This run uses the ASAP7 PDK with modified .lib files. The gates' delay, capacitance and power values were changed, so the results differ from those of the original ASAP7. The other PDK files (.lef, .gds, wire RC) are unchanged.

==> config.mk <==
export PLATFORM = asap7
export DESIGN_NAME = i2c_csr_bridge
export DESIGN_NICKNAME = d
export VERILOG_FILES = /design/src/rtl/i2c_csr_bridge.sv
export SDC_FILE = /design/constraint.sdc
export NUM_CORES = 1
export LEC_CHECK = 0
export BUFFER_PORTS_ARGS = -buffer_cell BUFx2_ASAP7_75t_R
export CORE_UTILIZATION = 40
export CORNER = TC
export CTS_CLUSTER_SIZE = 10
export DETAILED_ROUTE_END_ITERATION = 12
export GPL_TIMING_DRIVEN = 1
export PLACE_DENSITY_LB_ADDON = 0.1
export SYNTH_ARGS = -nofsm -noshare
export SYNTH_HDL_FRONTEND = slang
export SYNTH_SLANG_ARGS = --single-unit
export TC_NLDM_LIB_FILES = /design/modified/asap7sc7p5t_AO_RVT_TT_nldm_211120.lib /design/modified/asap7sc7p5t_INVBUF_RVT_TT_nldm_220122.lib /design/modified/asap7sc7p5t_OA_RVT_TT_nldm_211120.lib /design/modified/asap7sc7p5t_SIMPLE_RVT_TT_nldm_211120.lib /design/modified/asap7sc7p5t_SEQ_RVT_TT_nldm_220123.lib
==> constraint.sdc <==
# times in ps, capacitances in fF
create_clock -name clk -period 610 [get_ports clk]
set_input_delay 0 -clock clk [delete_from_list [all_inputs] [get_ports clk]]
set_output_delay 0 -clock clk [all_outputs]
set_load 2 [all_outputs]
==> src/rtl/i2c_csr_bridge.sv <==
`timescale 1ns/1ps
// i2c_csr_bridge
//   I2C target that maps bus transactions onto a small CSR bus. The first
//   byte after the address loads a 5-bit register pointer; further written
//   bytes produce csr_we strobes at the pointer (auto-increment). Reads
//   return csr_di at the pointer, incrementing on every master ACK.
//
//   Ports
//     clk            system clock
//     rst            asynchronous reset, active low
//     scl_in/sda_in  I2C pins, asynchronous to clk
//     sda_oe         1 pulls SDA low (open drain)
//     csr_a          CSR address (register pointer)
//     csr_do/csr_we  CSR write data / single-cycle write strobe
//     csr_di         CSR read data, combinational from csr_a
//
//   state    | meaning
//   IDLE     | ignore bus until START
//   ADDR     | shifting target address + R/W
//   ADDR_ACK | driving ACK for our address
//   REG      | shifting register pointer byte
//   REG_ACK  | driving ACK for pointer byte
//   WR       | shifting write data byte (and issuing csr_we)
//   WR_ACK   | driving ACK for data byte
//   RD       | driving read data bits
//   RD_ACK   | released SDA, sampling master ACK/NACK
module i2c_csr_bridge #(
   parameter logic [6:0] I2C_ADDR = 7'h4a
) (
   input  logic       clk,
   input  logic       rst,
   input  logic       scl_in,
   input  logic       sda_in,
   output logic       sda_oe,
   output logic [4:0] csr_a,
   output logic [7:0] csr_do,
   output logic       csr_we,
   input  logic [7:0] csr_di
);

   typedef enum logic [3:0] {
      IDLE, ADDR, ADDR_ACK, REG, REG_ACK, WR, WR_ACK, RD, RD_ACK
   } state_t;

   logic   scl_s1_q, scl_s2_q, scl_h_q;
   logic   sda_s1_q, sda_s2_q, sda_h_q;
   state_t state_q, state_d;
   logic [7:0] shift_q, shift_d;
   logic [2:0] bcnt_q, bcnt_d;
   logic   rw_q, rw_d;
   logic   sda_oe_q, sda_oe_d;
   logic [4:0] ptr_q, ptr_d;
   logic [7:0] csr_do_q, csr_do_d;
   logic   csr_we_q, csr_we_d;
   logic   rd_more_q, rd_more_d;

   logic   start, stop, scl_rise, scl_fall;
   logic [7:0] byte_in;

   // Synchronisers reset to 1 so a released bus looks idle.
   always_ff @(posedge clk or negedge rst) begin
      if (!rst) begin
         scl_s1_q <= 1'b1;
         scl_s2_q <= 1'b1;
         scl_h_q  <= 1'b1;
         sda_s1_q <= 1'b1;
         sda_s2_q <= 1'b1;
         sda_h_q  <= 1'b1;
      end else begin
         scl_s1_q <= scl_in;
         scl_s2_q <= scl_s1_q;
         scl_h_q  <= scl_s2_q;
         sda_s1_q <= sda_in;
         sda_s2_q <= sda_s1_q;
         sda_h_q  <= sda_s2_q;
      end
   end

   assign start    =  sda_h_q & ~sda_s2_q & scl_s2_q;
   assign stop     = ~sda_h_q &  sda_s2_q & scl_s2_q;
   assign scl_rise = ~scl_h_q &  scl_s2_q & ~start & ~stop;
   assign scl_fall =  scl_h_q & ~scl_s2_q & ~start & ~stop;
   assign byte_in  = {shift_q[6:0], sda_s2_q};

   always_ff @(posedge clk or negedge rst) begin
      if (!rst) begin
         state_q   <= IDLE;
         shift_q   <= 8'h00;
         bcnt_q    <= 3'd0;
         rw_q      <= 1'b0;
         sda_oe_q  <= 1'b0;
         ptr_q     <= 5'h00;
         csr_do_q  <= 8'h00;
         csr_we_q  <= 1'b0;
         rd_more_q <= 1'b0;
      end else begin
         state_q   <= state_d;
         shift_q   <= shift_d;
         bcnt_q    <= bcnt_d;
         rw_q      <= rw_d;
         sda_oe_q  <= sda_oe_d;
         ptr_q     <= ptr_d;
         csr_do_q  <= csr_do_d;
         csr_we_q  <= csr_we_d;
         rd_more_q <= rd_more_d;
      end
   end

   always_comb begin
      state_d   = state_q;
      shift_d   = shift_q;
      bcnt_d    = bcnt_q;
      rw_d      = rw_q;
      sda_oe_d  = sda_oe_q;
      ptr_d     = ptr_q;
      csr_do_d  = csr_do_q;
      csr_we_d  = 1'b0;
      rd_more_d = rd_more_q;

      // Post-write increment lands one cycle after the strobe so csr_a
      // still shows the written address while csr_we is high.
      if (csr_we_q) ptr_d = ptr_q + 5'd1;

      if (start) begin
         state_d   = ADDR;
         bcnt_d    = 3'd0;
         sda_oe_d  = 1'b0;
         rd_more_d = 1'b0;
      end else if (stop) begin
         state_d   = IDLE;
         sda_oe_d  = 1'b0;
         rd_more_d = 1'b0;
      end else begin
         case (state_q)
            ADDR, REG: begin
               if (scl_rise) begin
                  shift_d = byte_in;
                  bcnt_d  = bcnt_q + 3'd1;
                  if (bcnt_q == 3'd7) begin
                     if (state_q == REG) begin
                        ptr_d   = byte_in[4:0];
                        state_d = REG_ACK;
                     end else if (byte_in[7:1] == I2C_ADDR) begin
                        rw_d    = byte_in[0];
                        state_d = ADDR_ACK;
                     end else begin
                        state_d = IDLE;
                     end
                  end
               end
            end
            WR: begin
               // Stay in WR for the strobe cycle, then open the ACK slot.
               if (csr_we_q) begin
                  state_d = WR_ACK;
               end else if (scl_rise) begin
                  shift_d = byte_in;
                  bcnt_d  = bcnt_q + 3'd1;
                  if (bcnt_q == 3'd7) begin
                     csr_do_d = byte_in;
                     csr_we_d = 1'b1;
                  end
               end
            end
            ADDR_ACK, REG_ACK, WR_ACK: begin
               // First falling edge opens the slot, second closes it.
               if (scl_fall) begin
                  bcnt_d = 3'd0;
                  if (!sda_oe_q) begin
                     sda_oe_d = 1'b1;
                  end else begin
                     sda_oe_d = 1'b0;
                     if (state_q == ADDR_ACK && rw_q) begin
                        shift_d  = csr_di;
                        sda_oe_d = ~csr_di[7];
                        state_d  = RD;
                     end else if (state_q == ADDR_ACK) begin
                        state_d = REG;
                     end else begin
                        state_d = WR;
                     end
                  end
               end
            end
            RD: begin
               if (scl_rise) begin
                  shift_d = {shift_q[6:0], 1'b1};
                  bcnt_d  = bcnt_q + 3'd1;
                  if (bcnt_q == 3'd7) state_d = RD_ACK;
               end else if (scl_fall) begin
                  sda_oe_d = ~shift_q[7];
               end
            end
            RD_ACK: begin
               if (scl_rise) begin
                  if (!sda_s2_q) begin
                     ptr_d     = ptr_q + 5'd1;
                     rd_more_d = 1'b1;
                  end else begin
                     state_d = IDLE;
                  end
               end else if (scl_fall) begin
                  if (rd_more_q) begin
                     shift_d   = csr_di;
                     sda_oe_d  = ~csr_di[7];
                     rd_more_d = 1'b0;
                     bcnt_d    = 3'd0;
                     state_d   = RD;
                  end else begin
                     sda_oe_d = 1'b0;
                  end
               end
            end
            default: ;
         endcase
      end
   end

   assign sda_oe = sda_oe_q;
   assign csr_a  = ptr_q;
   assign csr_do = csr_do_q;
   assign csr_we = csr_we_q;

endmodule

==> asap7_excerpts/config.mk <==
# From asap7/config.mk (excerpt)
# A value set with ?= is a default, which the design's own settings replace.
export DONT_USE_CELLS          = *x1p*_ASAP7* *xp*_ASAP7*
export DONT_USE_CELLS          += SDF* ICG*
export PLACE_DENSITY ?= 0.60
export MIN_ROUTING_LAYER       ?= M2
export MIN_CLK_ROUTING_LAYER   ?= M4
export MAX_ROUTING_LAYER       ?= M7
==> asap7_excerpts/tech.lef <==
# From asap7/lef/asap7_tech_1x_201209.lef (excerpt)
LAYER M1
  TYPE ROUTING ;
  DIRECTION VERTICAL ;
  PITCH 0.036 ;
  WIDTH 0.018 ;
END M1
LAYER M2
  TYPE ROUTING ;
  DIRECTION HORIZONTAL ;
  WIDTH 0.018 ;
  PITCH 0.045 0.036 ;
END M2
LAYER M3
  TYPE ROUTING ;
  DIRECTION VERTICAL ;
  PITCH 0.036 ;
  WIDTH 0.018 ;
END M3
LAYER M4
  TYPE ROUTING ;
  DIRECTION HORIZONTAL ;
  PITCH 0.048 ;
  WIDTH 0.024 ;
END M4
LAYER M5
  TYPE ROUTING ;
  DIRECTION VERTICAL ;
  PITCH 0.048 ;
  WIDTH 0.024 ;
END M5
LAYER M6
  TYPE ROUTING ;
  DIRECTION HORIZONTAL ;
  PITCH 0.064 ;
  WIDTH 0.032 ;
END M6
LAYER M7
  TYPE ROUTING ;
  DIRECTION VERTICAL ;
  PITCH 0.064 ;
  WIDTH 0.032 ;
  TYPE ROUTING ;
  DIRECTION VERTICAL ;
END M7
# From asap7/lef/asap7sc7p5t_28_R_1x_220121a.lef (excerpt)
SITE asap7sc7p5t
  CLASS CORE ;
  SIZE 0.054 BY 0.270 ;
END asap7sc7p5t
==> asap7_excerpts/setRC.tcl <==
# From asap7/setRC.tcl (excerpt)
# Resistance in kohm and capacitance in fF, per um of wire. Final timing uses extracted values instead.
set_layer_rc -layer M2 -resistance 4.62311E-02 -capacitance 1.84542E-01
set_layer_rc -layer M3 -resistance 3.63251E-02 -capacitance 1.53955E-01
set_layer_rc -layer M4 -resistance 2.03083E-02 -capacitance 1.89434E-01
set_layer_rc -layer M5 -resistance 1.93005E-02 -capacitance 1.71593E-01
set_layer_rc -layer M6 -resistance 1.18619E-02 -capacitance 1.76146E-01
set_layer_rc -layer M7 -resistance 1.25311E-02 -capacitance 1.47030E-01
set_wire_rc -signal -resistance 3.23151E-02 -capacitance 1.73323E-01
set_wire_rc -clock -resistance 5.13971E-02 -capacitance 1.44549E-01
==> asap7_excerpts/modified/cells.lib <==
/* Modified .lib (not the original ASAP7 values) */
/* An excerpt, not the whole library; the values are the modified ones that the flow read. It holds,
   for a selection of cell families, the type with the most total area after synthesis of the first
   run. It also covers part of the worst setup path after synthesis of the first run. Delay tables
   are given for some arcs of that path, cut to the rows and columns near its slews and loads.
   Further tables are examples, with their first few index points only. All files have the units and
   conditions of the first. Everything else is left out. */
/* /design/modified/asap7sc7p5t_AO_RVT_TT_nldm_211120.lib (modified) */
library (asap7sc7p5t_AO_RVT_TT_nldm_211120) {
  delay_model : table_lookup;
  capacitive_load_unit (1,ff);
  leakage_power_unit : "1pW";
  time_unit : "1ps";
  voltage_unit : "1V";
  input_threshold_pct_fall : 50;
  input_threshold_pct_rise : 50;
  nom_voltage : 0.7;
  output_threshold_pct_fall : 50;
  output_threshold_pct_rise : 50;
  slew_lower_threshold_pct_fall : 10;
  slew_lower_threshold_pct_rise : 10;
  slew_upper_threshold_pct_fall : 90;
  slew_upper_threshold_pct_rise : 90;
  lu_table_template (delay_template_7x7_x1) {
    variable_1 : input_net_transition;
    variable_2 : total_output_net_capacitance;
  }
  cell (AO21x1_ASAP7_75t_R) {
    area : 0.08748;
    leakage_power () {
      value : 80.0798;
    }
    pin (Y) {
      direction : output;
      function : "(A1 * A2) + (B)";
      timing () {
        related_pin : "A1";
        timing_sense : positive_unate;
        timing_type : combinational;
        cell_rise (delay_template_7x7_x1) {
          index_1 ("5, 10");
          index_2 ("0.72, 1.44");
          values ( \
            "17.3334, 20.7354", \
            "18.4851, 21.8855" \
          );
        }
      }
    }
    pin (A1) {
      direction : input;
      capacitance : 0.561585;
    }
    pin (A2) {
      direction : input;
      capacitance : 0.57572;
    }
    pin (B) {
      direction : input;
      capacitance : 0.576444;
    }
  }
}
/* /design/modified/asap7sc7p5t_INVBUF_RVT_TT_nldm_220122.lib (modified) */
library (asap7sc7p5t_INVBUF_RVT_TT_nldm_211120) {
  lu_table_template (delay_template_7x7_x1) {
    variable_1 : input_net_transition;
    variable_2 : total_output_net_capacitance;
  }
  cell (BUFx2_ASAP7_75t_R) {
    area : 0.0729;
    leakage_power () {
      value : 106.412;
    }
    pin (Y) {
      direction : output;
      function : "A";
    }
    pin (A) {
      direction : input;
      capacitance : 0.55565;
    }
  }
  cell (BUFx3_ASAP7_75t_R) {
    area : 0.08748;
    pin (Y) {
      direction : output;
      function : "A";
      timing () {
        related_pin : "A";
        timing_sense : positive_unate;
        timing_type : combinational;
        cell_fall (delay_template_7x7_x1) {
          index_1 ("10, 20, 40");
          index_2 ("5.76, 11.52, 23.04");
          values ( \
            "21.8912, 27.8966, 39.3242", \
            "25.1755, 31.0285, 42.4456", \
            "30.9761, 37.0038, 48.3133" \
          );
        }
      }
    }
    pin (A) {
      direction : input;
      capacitance : 0.654774;
    }
  }
  cell (INVx1_ASAP7_75t_R) {
    area : 0.04374;
    leakage_power () {
      value : 39.9039;
    }
    pin (Y) {
      direction : output;
      function : "!A";
      timing () {
        related_pin : "A";
        timing_sense : negative_unate;
        timing_type : combinational;
        cell_rise (delay_template_7x7_x1) {
          index_1 ("5, 10, 20");
          index_2 ("0.72, 1.44");
          values ( \
            "6.21643, 8.85712", \
            "7.82942, 10.4543", \
            "10.4339, 13.7417" \
          );
        }
      }
    }
    pin (A) {
      direction : input;
      capacitance : 0.502142;
    }
  }
}
/* /design/modified/asap7sc7p5t_OA_RVT_TT_nldm_211120.lib (modified) */
library (asap7sc7p5t_OA_RVT_TT_nldm_211120) {
  lu_table_template (delay_template_7x7_x1) {
    variable_1 : input_net_transition;
    variable_2 : total_output_net_capacitance;
  }
  power_lut_template (power_template_7x7_x1) {
    variable_1 : input_transition_time;
    variable_2 : total_output_net_capacitance;
  }
  cell (OA21x2_ASAP7_75t_R) {
    area : 0.10206;
    leakage_power () {
      value : 99.5803;
    }
    pin (Y) {
      direction : output;
      function : "(A1 * B) + (A2 * B)";
      timing () {
        related_pin : "A2";
        timing_sense : positive_unate;
        timing_type : combinational;
        cell_fall (delay_template_7x7_x1) {
          index_1 ("20, 40, 80");
          index_2 ("1.44, 2.88, 5.76");
          values ( \
            "28.8287, 32.3611, 38.2164", \
            "34.9676, 38.5205, 44.4006", \
            "43.7877, 47.5592, 53.6461" \
          );
        }
      }
      internal_power () {
        related_pin : "B";
        when : "(!A1 * A2)";
        rise_power (power_template_7x7_x1) {
          index_1 ("5, 10, 20");
          index_2 ("1.44, 2.88, 5.76");
          values ( \
            "0.161334, 0.16913, 0.177041", \
            "0.157895, 0.165456, 0.173568", \
            "0.154008, 0.157508, 0.166319" \
          );
        }
      }
    }
    pin (A1) {
      direction : input;
      capacitance : 0.499216;
    }
    pin (A2) {
      direction : input;
      capacitance : 0.526402;
    }
    pin (B) {
      direction : input;
      capacitance : 0.515389;
    }
  }
}
/* /design/modified/asap7sc7p5t_SIMPLE_RVT_TT_nldm_211120.lib (modified) */
library (asap7sc7p5t_SIMPLE_RVT_TT_nldm_211120) {
  lu_table_template (delay_template_7x7_x1) {
    variable_1 : input_net_transition;
    variable_2 : total_output_net_capacitance;
  }
  power_lut_template (power_template_7x7_x1) {
    variable_1 : input_transition_time;
    variable_2 : total_output_net_capacitance;
  }
  cell (AND3x1_ASAP7_75t_R) {
    area : 0.08748;
    leakage_power () {
      value : 69.5244;
    }
    pin (Y) {
      direction : output;
      function : "(A * B * C)";
      timing () {
        related_pin : "A";
        timing_sense : positive_unate;
        timing_type : combinational;
        cell_rise (delay_template_7x7_x1) {
          index_1 ("5, 10, 20");
          index_2 ("0.72, 1.44, 2.88");
          values ( \
            "24.5316, 28.7679, 36.0127", \
            "25.9829, 30.2721, 37.4338", \
            "29.1929, 33.3589, 40.591" \
          );
        }
      }
    }
    pin (A) {
      direction : input;
      capacitance : 0.572062;
    }
    pin (B) {
      direction : input;
      capacitance : 0.536425;
    }
    pin (C) {
      direction : input;
      capacitance : 0.535721;
    }
  }
  cell (NAND2x1_ASAP7_75t_R) {
    area : 0.08748;
    leakage_power () {
      value : 93.9726;
    }
    pin (Y) {
      direction : output;
      function : "(!A) + (!B)";
      timing () {
        related_pin : "B";
        timing_sense : negative_unate;
        timing_type : combinational;
        cell_rise (delay_template_7x7_x1) {
          index_1 ("10, 20");
          index_2 ("0.72, 1.44");
          values ( \
            "8.02798, 10.4032", \
            "10.5136, 13.2561" \
          );
        }
      }
      internal_power () {
        related_pin : "B";
        rise_power (power_template_7x7_x1) {
          index_1 ("5, 10");
          index_2 ("0.72, 1.44");
          values ( \
            "0.191956, 0.199592", \
            "0.184404, 0.190387" \
          );
        }
      }
    }
    pin (A) {
      direction : input;
      capacitance : 1.16842;
    }
    pin (B) {
      direction : input;
      capacitance : 1.16859;
    }
  }
  cell (NOR2x1_ASAP7_75t_R) {
    area : 0.08748;
    leakage_power () {
      value : 44.3139;
    }
    pin (Y) {
      direction : output;
      function : "(!A * !B)";
      timing () {
        related_pin : "A";
        timing_sense : negative_unate;
        timing_type : combinational;
        cell_rise (delay_template_7x7_x1) {
          index_1 ("5, 10, 20");
          index_2 ("0.72, 1.44");
          values ( \
            "7.69181, 10.017", \
            "8.93795, 11.2815", \
            "10.9165, 13.5242" \
          );
        }
      }
    }
    pin (A) {
      direction : input;
      capacitance : 0.831129;
    }
    pin (B) {
      direction : input;
      capacitance : 0.844259;
    }
  }
  cell (OR3x1_ASAP7_75t_R) {
    area : 0.08748;
    leakage_power () {
      value : 65.1991;
    }
    pin (Y) {
      direction : output;
      function : "(A) + (B) + (C)";
    }
    pin (A) {
      direction : input;
      capacitance : 0.532358;
    }
    pin (B) {
      direction : input;
      capacitance : 0.497756;
    }
    pin (C) {
      direction : input;
      capacitance : 0.498013;
    }
  }
  cell (OR4x1_ASAP7_75t_R) {
    area : 0.10206;
    pin (Y) {
      direction : output;
      function : "(A) + (B) + (C) + (D)";
      timing () {
        related_pin : "A";
        timing_sense : positive_unate;
        timing_type : combinational;
        cell_fall (delay_template_7x7_x1) {
          index_1 ("20, 40");
          index_2 ("0.72, 1.44");
          values ( \
            "40.8033, 45.5754", \
            "47.5104, 52.2487" \
          );
        }
      }
    }
    pin (A) {
      direction : input;
      capacitance : 0.536558;
    }
    pin (B) {
      direction : input;
      capacitance : 0.496669;
    }
    pin (C) {
      direction : input;
      capacitance : 0.492999;
    }
    pin (D) {
      direction : input;
      capacitance : 0.510509;
    }
  }
  cell (TIEHIx1_ASAP7_75t_R) {
    area : 0.04374;
    leakage_power () {
      value : 0.832991;
    }
    pin (H) {
      direction : output;
      function : "1";
    }
  }
  cell (XNOR2x1_ASAP7_75t_R) {
    area : 0.17496;
    leakage_power () {
      value : 227.701;
    }
    pin (Y) {
      direction : output;
      function : "(A * B) + (!A * !B)";
      timing () {
        related_pin : "A";
        timing_sense : positive_unate;
        timing_type : combinational;
        when : "B";
        cell_rise (delay_template_7x7_x1) {
          index_1 ("5, 10, 20");
          index_2 ("0.72, 1.44");
          values ( \
            "16.3919, 18.2397", \
            "17.6126, 19.3792", \
            "20.2748, 22.0325" \
          );
        }
      }
    }
    pin (A) {
      direction : input;
      capacitance : 1.21565;
    }
    pin (B) {
      direction : input;
      capacitance : 1.21308;
    }
  }
}
/* /design/modified/asap7sc7p5t_SEQ_RVT_TT_nldm_220123.lib (modified) */
library (asap7sc7p5t_SEQ_RVT_TT_nldm_220123) {
  lu_table_template (delay_template_7x7) {
    variable_1 : input_net_transition;
    variable_2 : total_output_net_capacitance;
  }
  power_lut_template (passive_power_template_7x1) {
    variable_1 : input_transition_time;
  }
  cell (DFFASRHQNx1_ASAP7_75t_R) {
    area : 0.37908;
    leakage_power () {
      value : 161.591;
    }
    pin (QN) {
      direction : output;
      function : "IQN";
      timing () {
        related_pin : "CLK";
        timing_sense : non_unate;
        timing_type : rising_edge;
        cell_fall (delay_template_7x7) {
          index_1 ("5, 10, 20");
          index_2 ("1.44, 2.88, 5.76");
          values ( \
            "83.7115, 96.7912, 116.129", \
            "86.1954, 99.2814, 118.619", \
            "91.0323, 104.121, 123.462" \
          );
        }
      }
    }
    pin (CLK) {
      direction : input;
      capacitance : 0.388835;
      internal_power () {
        when : "(!D * !RESETN * !SETN * !QN)";
        rise_power (passive_power_template_7x1) {
          index_1 ("5, 10");
          values ( \
            "0.208271, 0.206004" \
          );
        }
      }
    }
    pin (D) {
      direction : input;
      capacitance : 0.47181;
    }
    pin (RESETN) {
      direction : input;
      capacitance : 0.621424;
    }
    pin (SETN) {
      direction : input;
      capacitance : 0.906738;
    }
    ff (IQN,IQNN) {
      clear : "!SETN";
      clocked_on : "CLK";
      next_state : "!D";
      preset : "!RESETN";
    }
  }
}
The following results are with the modified .lib, not the original.
## Word-level counts from Yosys, hierarchy flattened

Index checks and enable logic that the tools add are counted.

| cells by class | value |
|---|---|
| $add $sub $neg | 2 |
| multipliers | 0 |
| divide/modulo/power cells | 0 |
| $lt $le $gt $ge | 0 |
| equal/unequal tests | 39 |
| shift-type cells | 0 |
| muxes and demuxes | 69 |
| bitwise logic cells | 20 |
| reduce and logical (&&, ||, !) cells | 17 |

Operators with widths:

| operator | number |
|---|---|
| 2-to-1 mux 8 bit | 9 |
| 2-to-1 mux 4 bit | 13 |
| inequality test 4 bit (second input constant) | 12 |
| 2-to-1 mux 5 bit | 8 |
| one-hot mux 8 bit (5 select lines) | 1 |
| 2-to-1 mux 3 bit | 11 |
| 2-to-1 mux 1 bit | 22 |
| AND reduction 11 bit | 2 |
| one-hot mux 4 bit (5 select lines) | 1 |
| inequality test 2 bit (second input constant) | 9 |
| equality test 4 x 3 -> 1 bit (second input constant) | 4 |
| inequality test 3 bit (second input constant) | 5 |
| inequality test 5 bit (second input constant) | 3 |
| nonzero test 5 bit | 3 |
| AND reduction 7 bit | 2 |
| one-hot mux 3 bit (4 select lines) | 1 |
| AND reduction 6 bit | 2 |
| bitwise AND 1 bit | 10 |
| inverter 1 bit | 10 |
| one-hot mux 5 bit (2 select lines) | 1 |
| equality test 4 x 2 -> 1 bit (second input constant) | 2 |
| equality test 7 bit (second input constant) | 1 |
| nonzero test 7 bit | 1 |
| OR reduction 3 bit | 2 |
| 12 further kinds | 12 |

| storage, ports and cells | value |
|---|---|
| bits in registers | 38 |
| bits in latches | 0 |
| RAM bits | 0 |
| ROM bits | 0 |
| input bits | 12 |
| output and inout port bits | 15 |
| word-level logic and storage cells | 162 |
| memories | 0 |

## Logic depth before layout (Yosys ltp)

Gate-level depths: netlist of the first run.

| depth | value |
|---|---|
| depth in word-level cells | 11 |
| gate-level depth with buffers | 9 |
| gate-level depth less buffers | 6 |

## Worst setup path before layout of the first run

No wires, ideal clock.

| timing | value |
|---|---|
| path type | reg-to-reg |
| start | reg state_q[1] |
| end | reg shift_q[6] |
| setup time | 27.0 ps |
| data arrival time | 334.3 ps |
| required time | 583.0 ps |
| setup slack | 248.7 ps |
| stages on the path, launching flop included | 9 |
| buffers on the path | 3 |
| clock period less this slack | 361.3 ps |
| cells stage by stage | DFFASRHQNx1 > BUFx2 > OR4x1 > OA21x2 > OR4x1 > BUFx3 > BUFx3 > NAND2x1 > OA21x2 |

| between the ends | value |
|---|---|
| cells in the longest elaborated chain, start to end | 4 |
| elaborated cells between the ends (all ways) | 22 |
| those cells by class | 16 x eq/ne; 1 x mux; 5 x reduce/logical |

Ends and longest elaborated chain:

| element | line | RTL |
|---|---|---|
| start, declared | 47 | `state_t state_q, state_d;` |
| start signal, assigned | 97 | `state_q <= state_d;` |
| equality test 4 x 2 -> 1 bit, or another cell as far along | 134, 173 |  |
| OR reduction 3 bit, or another cell as far along | 134 | `case (state_q)` |
| nonzero test 5 bit (no line) / inequality test 2 bit (equally long branches) | -- |  |
| AND reduction 11 bit (no line) | -- |  |
| end signal, assigned | 98 | `shift_q <= shift_d;` |
| end, declared | 48 | `logic [7:0] shift_q, shift_d;` |

Several ways; a longest one is shown, not always the timed one.
A chain may end at the register's enable or synchronous reset.

## Worst setup path in the final report of the first run

| timing | value |
|---|---|
| start | reg state_q[3] |
| end | reg shift_q[4] |

Same word-level chain as after synthesis.

## The excerpt's cells in the synthesized netlist of the first run

Instances and area:

| cell type | number | area of all instances (um^2) |
|---|---|---|
| DFFASRHQNx1 | 38 | 14.405 |
| OA21x2 | 26 | 2.654 |
| NAND2x1 | 27 | 2.362 |
| AO21x1 | 23 | 2.012 |
| INVx1 | 38 | 1.662 |
| OR3x1 | 15 | 1.312 |
| AND3x1 | 14 | 1.225 |
| NOR2x1 | 8 | 0.700 |
| BUFx2 | 7 | 0.510 |
| OR4x1 | 3 | 0.306 |
| BUFx3 | 3 | 0.262 |
| XNOR2x1 | 1 | 0.175 |
| TIEHIx1 | 1 | 0.044 |
| other types (20) | 50 | 6.080 |
| all cells | 254 | 33.709 |

## Worst setup path after synthesis of the first run, arc by arc

No wires, ideal clock.

| start of the path | value |
|---|---|
| path type | reg-to-reg |
| launch clock arrival | 0.0 ps |

Arc by arc:

| cell type | timing arc | edge in and out | slew at the input (ps) | output load (fF) | cell delay (ps) | output arrival (ps) |
|---|---|---|---|---|---|---|
| DFFASRHQNx1 | CLK->QN | rise->fall | 0.0 | 3.39 | 97.7 | 97.7 |
| BUFx2 | A->Y | fall->fall | 59.6 | 6.28 | 39.8 | 137.5 |
| OR4x1 | A->Y | fall->fall | 24.0 | 1.37 | 46.4 | 183.9 |
| OA21x2 | A2->Y | fall->fall | 22.2 | 0.50 | 27.2 | 211.1 |
| OR4x1 | B->Y | fall->fall | 8.5 | 0.65 | 40.6 | 251.7 |
| BUFx3 | A->Y | fall->fall | 15.9 | 7.67 | 25.8 | 277.5 |
| BUFx3 | A->Y | fall->fall | 19.5 | 6.33 | 25.6 | 303.0 |
| NAND2x1 | B->Y | fall->rise | 16.9 | 0.52 | 9.0 | 312.0 |
| OA21x2 | B->Y | rise->rise | 15.7 | 0.47 | 22.2 | 334.3 |

| at the end point | value |
|---|---|
| data arrival time | 334.3 ps |
| required time | 583.0 ps |
| setup slack | 248.7 ps |

The following results are with the modified .lib, not the original.
==> results of run 1 <==
[through the flow]
stage	instances	util (%)	worst slack, ps
after floorplan	291	-	249
after global placement	374	47.3	154
after detailed placement	374	47.3	147
after CTS	412	50.9	146
after global routing	412	50.9	127
final	412	50.9	142
[registers in the layout, summed over array words and instances (netlist names)]
register and flops:
csr_we 1, state_q 4, csr_a 5, sda_oe 1, scl_s1_q 1, csr_do 8, bcnt_q 3, sda_h_q 1
scl_h_q 1, rd_more_q 1, shift_q 8, sda_s2_q 1, sda_s1_q 1, rw_q 1, scl_s2_q 1
[worst min-delay path by stage]
stage	slack, ps	start	cells past startpoint	end
2_1_floorplan	-38	rst	0	scl_h_q
3_3_place_gp	-0.6	scl_in	1	scl_s1_q
3_5_place_dp	-0.5	scl_in	1	scl_s1_q
4_1_cts	5	rst	5	csr_do[6]
5_1_grt	4	rst	5	csr_do[6]
6_report	0.6	rst	5	csr_do[6]
[Yosys cell counts, types with 5 or more instances]
master	number
NAND2x1	27
AO21x1	23
DFFASRHQNx1	38
AND4x1	7
OA21x2	26
OA211x2	7
BUFx2	7
NOR2x1	8
OR3x1	15
AND3x1	14
INVx1	38
AOI21x1	7
AO221x1	5
[worst max-delay path, delay by kind of cell (launching register included)]
kind	cells	cell delay, ps
simple gates	3	181
buf+inv	1	43
compound gates	2	66
flops	1	150
[layout make-up]
class                           instances  area, sq um
Clock inverter                          1       0.0875
Timing Repair Buffer                   58         4.26
Multi-Input combinational cell        165         16.6
Tap cell                               66         1.92
Clock buffer                            7        0.685
Fill cell                             481         39.9
Sequential cell                        38         14.4
Inverter                               39         1.75
Tie cell                               38         1.66
[per-layer routing]
metal | GRT usage, % | vias to the layer above | share of wire [%]
M5 | 2.02 | 0 | 2.8
M1 | - | 1023 | -
M2 | 16.9 | 1507 | 39
M3 | 14.7 | 147 | 50
M7 | 0 | - | 0
M6 | 0 | 0 | 0
M4 | 1.82 | 23 | 7.7
[power groups by stage]
stage / registers [mW] / logic [mW] / clock network [mW]
4_1_cts: 0.0880 / 0.163 / 0.0464
3_3_place_gp: 0.0896 / 0.158 / 0
2_1_floorplan: 0.0817 / 0.148 / 0
6_report: 0.0879 / 0.163 / 0.0453
3_5_place_dp: 0.0894 / 0.159 / 0
5_1_grt: 0.0895 / 0.172 / 0.0486
[cells by family (layout without fill, tap and decap cells)]
| family | Yosys count | after routing | synth area share, % |
|---|---|---|---|
| other | 1 | 38 | 0.130 |
| DFF | 38 | 38 | 42.7 |
| and+or+nand+nor | 87 | 87 | 24.3 |
| buffers and inverters | 50 | 105 | 7.83 |
| xor gates and xnor gates | 1 | 1 | 0.519 |
| AOI/OAI and AO/OA | 77 | 77 | 24.5 |
[layout by cell type (no fill, tap or decap), types with 8 or more instances in the layout]
master       netlist  routed
AND3x1            14      14
TIEHIx1            1      38
AO21x1            23      23
BUFx2              7      61
NAND2x1           27      27
DFFASRHQNx1       38      38
INVx1             38      38
OA21x2            26      26
OR3x1             15      15
NOR2x1             8       8
==> results.json, run 1 <==
{
  "outcome": "complete, no violations",
  "globalRoute.totalOverflow": 0,
  "avgRoutedWirePerCell_um": 1.76,
  "timing.critical_path.arrival_ps": 494,
  "drt_iter0_markers": 81,
  "critPathCapture": "shift_q[4]",
  "wl_m4_um": 56,
  "slew_viol_final": 0,
  "seq_power_share_pct": 29.7,
  "dpl_cell_area_sq_um": 38.4,
  "m3_wire_length_um": 363,
  "final_nets": 357,
  "cts_hold_repair.buffers": 30,
  "post-route-min-period_ps": 468,
  "hpwl_after_detailed_placement_um": 505,
  "slack_of_the_worst_reg_to_reg_path_ps": 142,
  "logic_depth_of_the_worst_register_to_register_path": 6,
  "regToRegStartpoint": "state_q[3]",
  "rows": 33,
  "p_int_uw": 159,
  "finalSetupViolCount": 0,
  "stdcell_area_sq_um": 41.4,
  "largest_net_degree_at_the_start_of_global_routing": 39,
  "clock_path_buffers": 2,
  "end_kind": "register",
  "cell_count_after_synthesis": 254,
  "gr-usage-all-layers_pct": 7.29,
  "worst-path-max-fanout": 16,
  "worstSetupStartpoint": "state_q[3]",
  "total_power_uw": 296,
  "die_height_um": 11.2,
  "drcViolationCount": 0,
  "grt_pass1_vias": 2425,
  "grt_first_pass_wirelength_mm": 1.17,
  "ys_warn_count": 1,
  "worst_hold_slack_ps": 0.605,
  "critical_path_required_ps": 636,
  "min-delay-path-class": "input port to asynchronous set/reset pin",
  "post_synthesis_async_set_or_reset_flop_share_pct": 100,
  "routed-via-count": 2700,
  "critPathLaunchType": "register",
  "path_clk_slew_ps": 33,
  "cts_max_level": 2,
  "cell_types_occupying_the_most_area_after_synthesis": "DFFASRHQNx1, OA21x2, NAND2x1",
  "coreArea_sq_um": 81.3,
  "switching_power_uw": 137,
  "fmax_mhz": 2140,
  "clk_latency_ps": 48,
  "total_leakage_power_nw": 19.5,
  "timing.rr.end": "shift_q[4]",
  "antenna-diode-count": 0,
  "finalHoldViolations": 0,
  "cp_slowest_stage_delay_ps": 150,
  "power.switching_fraction_pct": 46.2,
  "drtAntennaViolNets": 0,
  "layout-drive-gt1-share_pct": 32.1,
  "worst_vdd_rail_ir_drop_mv": 2.21,
  "p_clk_share_pct": 15.3,
  "ctsResizeCount": 0,
  "layout_worst_path_cycle_share_pct": 76.7,
  "syn-mean-instance-area_sq_um": 0.133,
  "cts_buffers": 5,
  "drt-vias-per-instance": 6.55,
  "rsz0062_at_grt": "no",
  "tightest_slew_ps": 171,
  "io-pin-count": 27,
  "synthDominantAreaCellType": "DFFASRHQNx1",
  "synth_seq_area_share_pct": 42.7,
  "routed_length_on_m2_um": 286,
  "die_width_um": 11.2,
  "tritoncts": "built",
  "finalClockSkew_ps": 5.09,
  "port_buffers": 26,
  "syn_to_final_growth_pct": 22.8,
  "postCtsSetupBuffers": 0,
  "power.combinational.fraction_pct": 55.0,
  "synth_area_sq_um": 33.7,
  "length_of_the_first_detailed_routing_pass_in_iterations": 4,
  "floorplan.die_area_sq_um": 125,
  "clock_tree.root_cell": "BUFx2",
  "sinks_on_the_clock_net": 38,
  "cap_viol_max_count": 0,
  "synth.lib_cells_used.distinct": 33,
  "critical-path-slowest-cell": "DFFASRHQNx1",
  "cp_cell_sequence": "INVx1, AND4x1, AO221x1, OR4x1, NAND2x1, OA21x2",
  "worst_slew_margin_rel_pct": 46.6,
  "pwr_density_cell_nw_per_um2": 7140,
  "detail_route.wirelength_um": 727,
  "fin_tns_setup_ps": 0,
  "ys_seq_elements": 38,
  "most_used_flip_flop_cell_after_synthesis": "DFFASRHQNx1",
  "initial_core_utilization_pct": 41.5,
  "synth_top_cell_area_share_pct": 42.7,
  "gp_congestion": 0.567,
  "timing.setup.critical_path_class": "register to register"
}
Note: power is estimated with default switching activity, not from simulation.
==> inputs of run 2 (changes only) <==
==> constraint.sdc (replaced) <==
# times in ps, capacitances in fF
create_clock -name clk -period 398 [get_ports clk]
set_input_delay 0 -clock clk [delete_from_list [all_inputs] [get_ports clk]]
set_output_delay 0 -clock clk [all_outputs]
set_load 2 [all_outputs]
The following results are with the modified .lib, not the original.
==> run 2 against run 1 <==
Non-clock buffer count is 9 higher. Global-route usage rose by 0.078 points. Critical path depth is 2 higher. Cell count grew 2.2%. Final area rose by 1.7%. Critical endpoint is now shift_q[3].
==> results.json, run 2 (same netlist as run 1, synthesis figures left out) <==
{
  "outcome": "complete, no violations",
  "filler_cells": 442,
  "antenna-diode-count": 0,
  "length_of_the_first_detailed_routing_pass_in_iterations": 4,
  "die_height_um": 11.2,
  "slack_of_the_worst_reg_to_reg_path_ps": 34,
  "layout_worst_path_cycle_share_pct": 91.6,
  "slew_viol_final": 0,
  "final_nets": 366,
  "drt_iter0_markers": 72,
  "tritoncts": "built",
  "io-pin-count": 27,
  "post-route-min-period_ps": 364,
  "tightest_slew_ps": 139,
  "dpl.cell_count": 383,
  "worst_hold_slack_ps": 5.05,
  "ctsResizeCount": 0,
  "avgRoutedWirePerCell_um": 1.73,
  "path_clk_slew_ps": 31,
  "drcViolationCount": 0,
  "detail_route.wirelength_um": 729,
  "clock_tree.root_cell": "BUFx2",
  "min-delay-path-class": "input port to asynchronous set/reset pin",
  "worst_vdd_rail_ir_drop_mv": 3.70,
  "timing.rr.end": "shift_q[3]",
  "dpl_cell_area_sq_um": 39.2,
  "finalClockSkew_ps": 5.32,
  "syn_to_final_growth_pct": 24.9,
  "layout.core_utilization_pct": 51.8,
  "drtAntennaViolNets": 0,
  "routed-via-count": 2757,
  "hpwl_after_detailed_placement_um": 529,
  "critical_path_required_ps": 424,
  "sinks_on_the_clock_net": 38,
  "critPathLaunchType": "register",
  "stdcell_area_sq_um": 42.1,
  "finalNonFillerCells": 421,
  "clk_latency_ps": 48,
  "clock_path_buffers": 2,
  "finalHoldViolations": 0,
  "timing.critical_path.arrival_ps": 390,
  "gr-usage-all-layers_pct": 7.36,
  "total_leakage_power_nw": 20.3,
  "rsz0062_at_grt": "no",
  "gp_congestion": 0.561,
  "grt_pass1_vias": 2557,
  "postCtsSetupBuffers": 0,
  "worst_slew_margin_rel_pct": 56.7,
  "fin_tns_setup_ps": 0,
  "rows": 33,
  "regToRegStartpoint": "state_q[3]",
  "end_kind": "register",
  "initial_core_utilization_pct": 41.5,
  "floorplan.die_area_sq_um": 125,
  "globalRoute.totalOverflow": 0,
  "grt_first_pass_wirelength_mm": 1.19,
  "cts_buffers": 5,
  "layout.cells.most_common": "BUFx2",
  "fmax_mhz": 2740,
  "die_width_um": 11.2,
  "cts_max_level": 2,
  "worst-path-max-fanout": 16,
  "timing.setup.critical_path_class": "register to register",
  "port_buffers": 26,
  "largest_net_degree_at_the_start_of_global_routing": 39,
  "layout-drive-gt1-share_pct": 33.8,
  "pre_cts_ws_ps": 45.6,
  "layout_common_cells": "BUFx2, INVx1, DFFASRHQNx1, TIEHIx1, NAND2x1",
  "logic_depth_of_the_worst_register_to_register_path": 8,
  "postLayoutSetupSlackWorst_ps": 33.6,
  "coreArea_sq_um": 81.3,
  "drt-vias-per-instance": 6.55,
  "cap_viol_max_count": 0,
  "finalSetupViolCount": 0,
  "total_power_uw": 456,
  "pwr_density_cell_nw_per_um2": 10800
}
==> run 2: cell types whose count changed in the layout (fill, tap and decap cells not counted) <==
| cell | before | now |
|---|---|---|
| BUFx3 | 2 | 11 |
| BUFx6f | 1 | 0 |
| INVx3 | 0 | 2 |
| INVx4 | 2 | 1 |
==> run 2: what timing repair did <==
| item | 4_1_cts | 5_1_grt |
|---|---|---|
| setup endpoints to repair | 0 | 0 |
| hold endpoints to repair | 48 | 0 |
| hold buffers | 30 | 0 |
==> run 2: worst max-delay path by stage <==
stage                    start          to  depth (start not counted)
floorplan           state_q[1]  shift_q[6]                          8
global placement       sda_h_q    csr_a[1]                          6
detailed placement  state_q[3]  shift_q[4]                          8
CTS                 state_q[3]  shift_q[1]                          8
global route        state_q[3]  shift_q[1]                          8
finish              state_q[3]  shift_q[3]                          8
==> run 2: metal layers <==
layer  global-route usage [%]  wire [um]  vias up
M7                          0          0        -
M6                          0          0        0
M5                       2.09         23        0
M4                       2.11         54       26
M3                       15.4        366      134
M2                       16.2        284     1555
M1                          -          -     1042
==> run 2: where the power goes <==
part	internal [mW]	switching, mW
registers	0.0982	0.0262
logic	0.120	0.150
clock network	0.0271	0.0346
==> run 2: critical path, stage by stage (launching register included) <==
cell and delay, ps:
DFFASRHQNx1 85, BUFx3 30, INVx1 23, AND4x1 45, AO221x1 41, OR4x1 45, BUFx3 32, NAND2x1 14
OA21x2 23
==> run 2: cell type report <==
type	instances	area [sq um]	share of cell area, %
repair buffers	67	5.04	12.0
multi-input cells	165	16.6	39.5
clock buffers	6	0.539	1.28
flip-flops and latches	38	14.4	34.2
tie cells	38	1.66	3.95
inverters	39	1.75	4.16
well taps	66	1.92	4.57
clock inverters	2	0.146	0.346
==> inputs of run 3 (changes only) <==
--- a/config.mk
+++ b/config.mk
@@ -5,6 +5,7 @@
 export SDC_FILE = /design/constraint.sdc
 export NUM_CORES = 1
 export LEC_CHECK = 0
+export ABC_AREA = 1
 export BUFFER_PORTS_ARGS = -buffer_cell BUFx2_ASAP7_75t_R
 export CORE_UTILIZATION = 40
 export CORNER = TC
The following results are with the modified .lib, not the original.
==> run 3 against run 2 <==
Via count increased by 0.40%. Critical path depth grew 1. Sequential power increased by 23%. Worst setup slack improved by 7.5 ps. Combinational power grew 60%. Global-route usage shrank 0.92 points. Critical endpoint is now shift_q[6].
==> results.json, run 3 <==
{
  "outcome": "complete, no violations",
  "floorplan.die_area_sq_um": 148,
  "clk_latency_ps": 48,
  "worst-path-max-fanout": 9,
  "critPathLaunchType": "register",
  "routed-via-count": 2768,
  "worst_slew_margin_rel_pct": 54.1,
  "syn-mean-instance-area_sq_um": 0.128,
  "length_of_the_first_detailed_routing_pass_in_iterations": 2,
  "timing.rr.end": "shift_q[6]",
  "path_clk_slew_ps": 32,
  "drcViolationCount": 0,
  "path_delay_family": "flip-flops",
  "cp_cell_sequence": "INVx2, OAI21x1, NOR2x2, NOR2x2, NOR2x1, AOI21x1, NAND2x2, NOR2x1, NOR2x2",
  "rows": 37,
  "finalNonFillerCells": 500,
  "synth_seq_area_share_pct": 34.8,
  "largest_family_of_logic_cells_by_synthesized_area": "simple AND/OR/NAND/NOR gates",
  "ys_warn_count": 1,
  "grt_first_pass_wirelength_mm": 1.25,
  "synth_commonest_cells": "NOR2x1, INVx1, DFFASRHQNx1",
  "post-route-min-period_ps": 357,
  "fin_tns_setup_ps": 0,
  "gr-usage-all-layers_pct": 6.45,
  "worst_vdd_rail_ir_drop_mv": 3.03,
  "drt-vias-per-instance": 5.54,
  "clock_tree.root_cell": "BUFx2",
  "synth-xor-area-share_pct": 1.94,
  "cap_viol_max_count": 0,
  "p_int_uw": 300,
  "layout-drive-gt1-share_pct": 26.5,
  "seq_power_share_pct": 23.3,
  "hpwl_after_detailed_placement_um": 569,
  "pwr_density_cell_nw_per_um2": 13100,
  "critPathCapture": "shift_q[6]",
  "switching_power_uw": 355,
  "finalSetupViolCount": 0,
  "pre_cts_ws_ps": 52.7,
  "most_used_flip_flop_cell_after_synthesis": "DFFASRHQNx1",
  "die_width_um": 12.2,
  "avgRoutedWirePerCell_um": 1.46,
  "timing.setup.critical_path_class": "register to register",
  "logic_depth_of_the_worst_register_to_register_path": 9,
  "end_kind": "register",
  "post_synthesis_async_set_or_reset_flop_share_pct": 100,
  "initial_core_utilization_pct": 41.0,
  "ys_seq_elements": 38,
  "finalClockSkew_ps": 4.54,
  "timing.critical_path.arrival_ps": 383,
  "critical-path-slowest-cell": "DFFASRHQNx1",
  "antenna-diode-count": 0,
  "critical_path_required_ps": 424,
  "timing.critical_path.mode_cell": "NOR2x2",
  "io-pin-count": 27,
  "sinks_on_the_clock_net": 38,
  "regToRegStartpoint": "state_q[2]",
  "cts_buffers": 5,
  "cell_types_occupying_the_most_area_after_synthesis": "DFFASRHQNx1, NOR2x1, NAND2x1",
  "cp_slowest_stage_delay_ps": 124,
  "cts_max_level": 2,
  "layout_common_cells": "NOR2x1, BUFx2, INVx1, DFFASRHQNx1, TIEHIx1",
  "power.combinational.fraction_pct": 65.9,
  "p_clk_share_pct": 10.8,
  "power.switching_fraction_pct": 54.2,
  "tightest_slew_ps": 147,
  "rsz0062_at_grt": "no",
  "synth_simple_gate_area_share_pct": 40.4,
  "slack_of_the_worst_reg_to_reg_path_ps": 41,
  "largest_net_degree_at_the_start_of_global_routing": 39,
  "layout_worst_path_cycle_share_pct": 89.7,
  "slew_viol_final": 0,
  "fraction_of_the_mapped_netlist_area_in_compound_gates_pct": 15.0,
  "gp_congestion": 0.527,
  "globalRoute.totalOverflow": 0,
  "fmax_mhz": 2800,
  "synth.lib_cells_used.distinct": 28,
  "total_leakage_power_nw": 23.0,
  "postCtsSetupBuffers": 0,
  "final_nets": 437,
  "filler_cells": 560,
  "finalHoldViolations": 0,
  "layout.cells.most_common": "NOR2x1",
  "drtAntennaViolNets": 0,
  "worst-path-stages": 9,
  "detail_route.wirelength_um": 728,
  "min-delay-path-class": "input port to asynchronous set/reset pin",
  "port_buffers": 26,
  "path_buf_inv": 1,
  "synthDominantAreaCellType": "DFFASRHQNx1",
  "die_height_um": 12.2,
  "clock_path_buffers": 2,
  "yosys.cell_count.top_type": "NOR2x1",
  "grt_pass1_vias": 2728,
  "postLayoutSetupSlackWorst_ps": 41.1,
  "worstSetupStartpoint": "state_q[2]",
  "cell_count_after_synthesis": 323,
  "drt_iter0_markers": 48,
  "syn_to_final_growth_pct": 21.0,
  "post_synth_fa_ha_maj_area_fraction_pct": 0,
  "synth_area_sq_um": 41.4,
  "dpl.cell_count": 459,
  "tritoncts": "built",
  "synth_top_cell_area_share_pct": 34.8,
  "coreArea_sq_um": 101
}
[run 3: repair_timing]
action / 4_1_cts / 5_1_grt
hold buffers: 30 / 3
endpoints found under the hold margin: 49 / 3
gates resized for setup: 0 / 0
[run 3: power groups by stage]
stage | registers (mW) | logic (mW) | clock network (mW)
final | 0.152 | 0.432 | 0.0706
after global routing | 0.156 | 0.459 | 0.0753
after CTS | 0.153 | 0.435 | 0.0725
after detailed placement | 0.155 | 0.428 | 0
after global placement | 0.155 | 0.428 | 0
after floorplan | 0.153 | 0.373 | 0
[run 3: cell families after synthesis]
kind of cell / after synthesis
xor gates and xnor gates: 5
buffers and inverters: 60
DFF: 38
AOI/OAI and AO/OA: 58
and+or+nand+nor: 161
other: 1
[run 3: worst min path at each step]
stage,cells after the start,to,from,slack [ps]
after floorplan,0,scl_h_q,rst,-38
after global placement,1,scl_s1_q,scl_in,-0.3
after detailed placement,1,scl_s1_q,scl_in,-0.3
after CTS,6,shift_q[4],csr_di[4],0.3
after global routing,6,shift_q[3],csr_di[3],0.5
final,5,bcnt_q[0],rst,1
[run 3: worst register-to-register path: cells and delay by family, from the launching register on]
family                 cells  stage delay, ps
flip-flops                 1             124
buffers and inverters      1              29
AO/OA/AOI/OAI              2              58
AND/OR/NAND/NOR            6             124
[run 3: layout make-up]
cell class	count	area (sq um)	area share (%)
repair buffers	64	4.74	9.47
tie cells	38	1.66	3.32
flip-flops and latches	38	14.4	28.8
clock inverters	1	0.0875	0.175
well taps	74	2.16	4.31
clock buffers	7	0.685	1.37
inverters	54	2.57	5.13
multi-input cells	224	23.7	47.4
[run 3: through the flow]
step | total power [mW] | area [sq um] | hold slack [ps] | util [%]
3_3_place_gp | 0.583 | 46.9 | -0.291 | 46.5
2_1_floorplan | 0.527 | 43.0 | -38.4 | -
3_5_place_dp | 0.583 | 46.9 | -0.279 | 46.5
5_1_grt | 0.690 | 50.0 | 0.459 | 49.6
6_report | 0.655 | 50.0 | 1.49 | 49.6
4_1_cts | 0.661 | 49.8 | 0.286 | 49.4
[run 3: layer usage]
metal  global-route usage (%)  vias up  wire [um]  part of all wire, %
M4                       1.71       23         37                  5.1
M3                       12.9       79        349                   48
M2                       15.2     1508        320                   44
M5                       1.77        0         19                  2.6
M1                          -     1158          -                    -
M6                          0        0          0                    0
M7                          0        -          0                    0
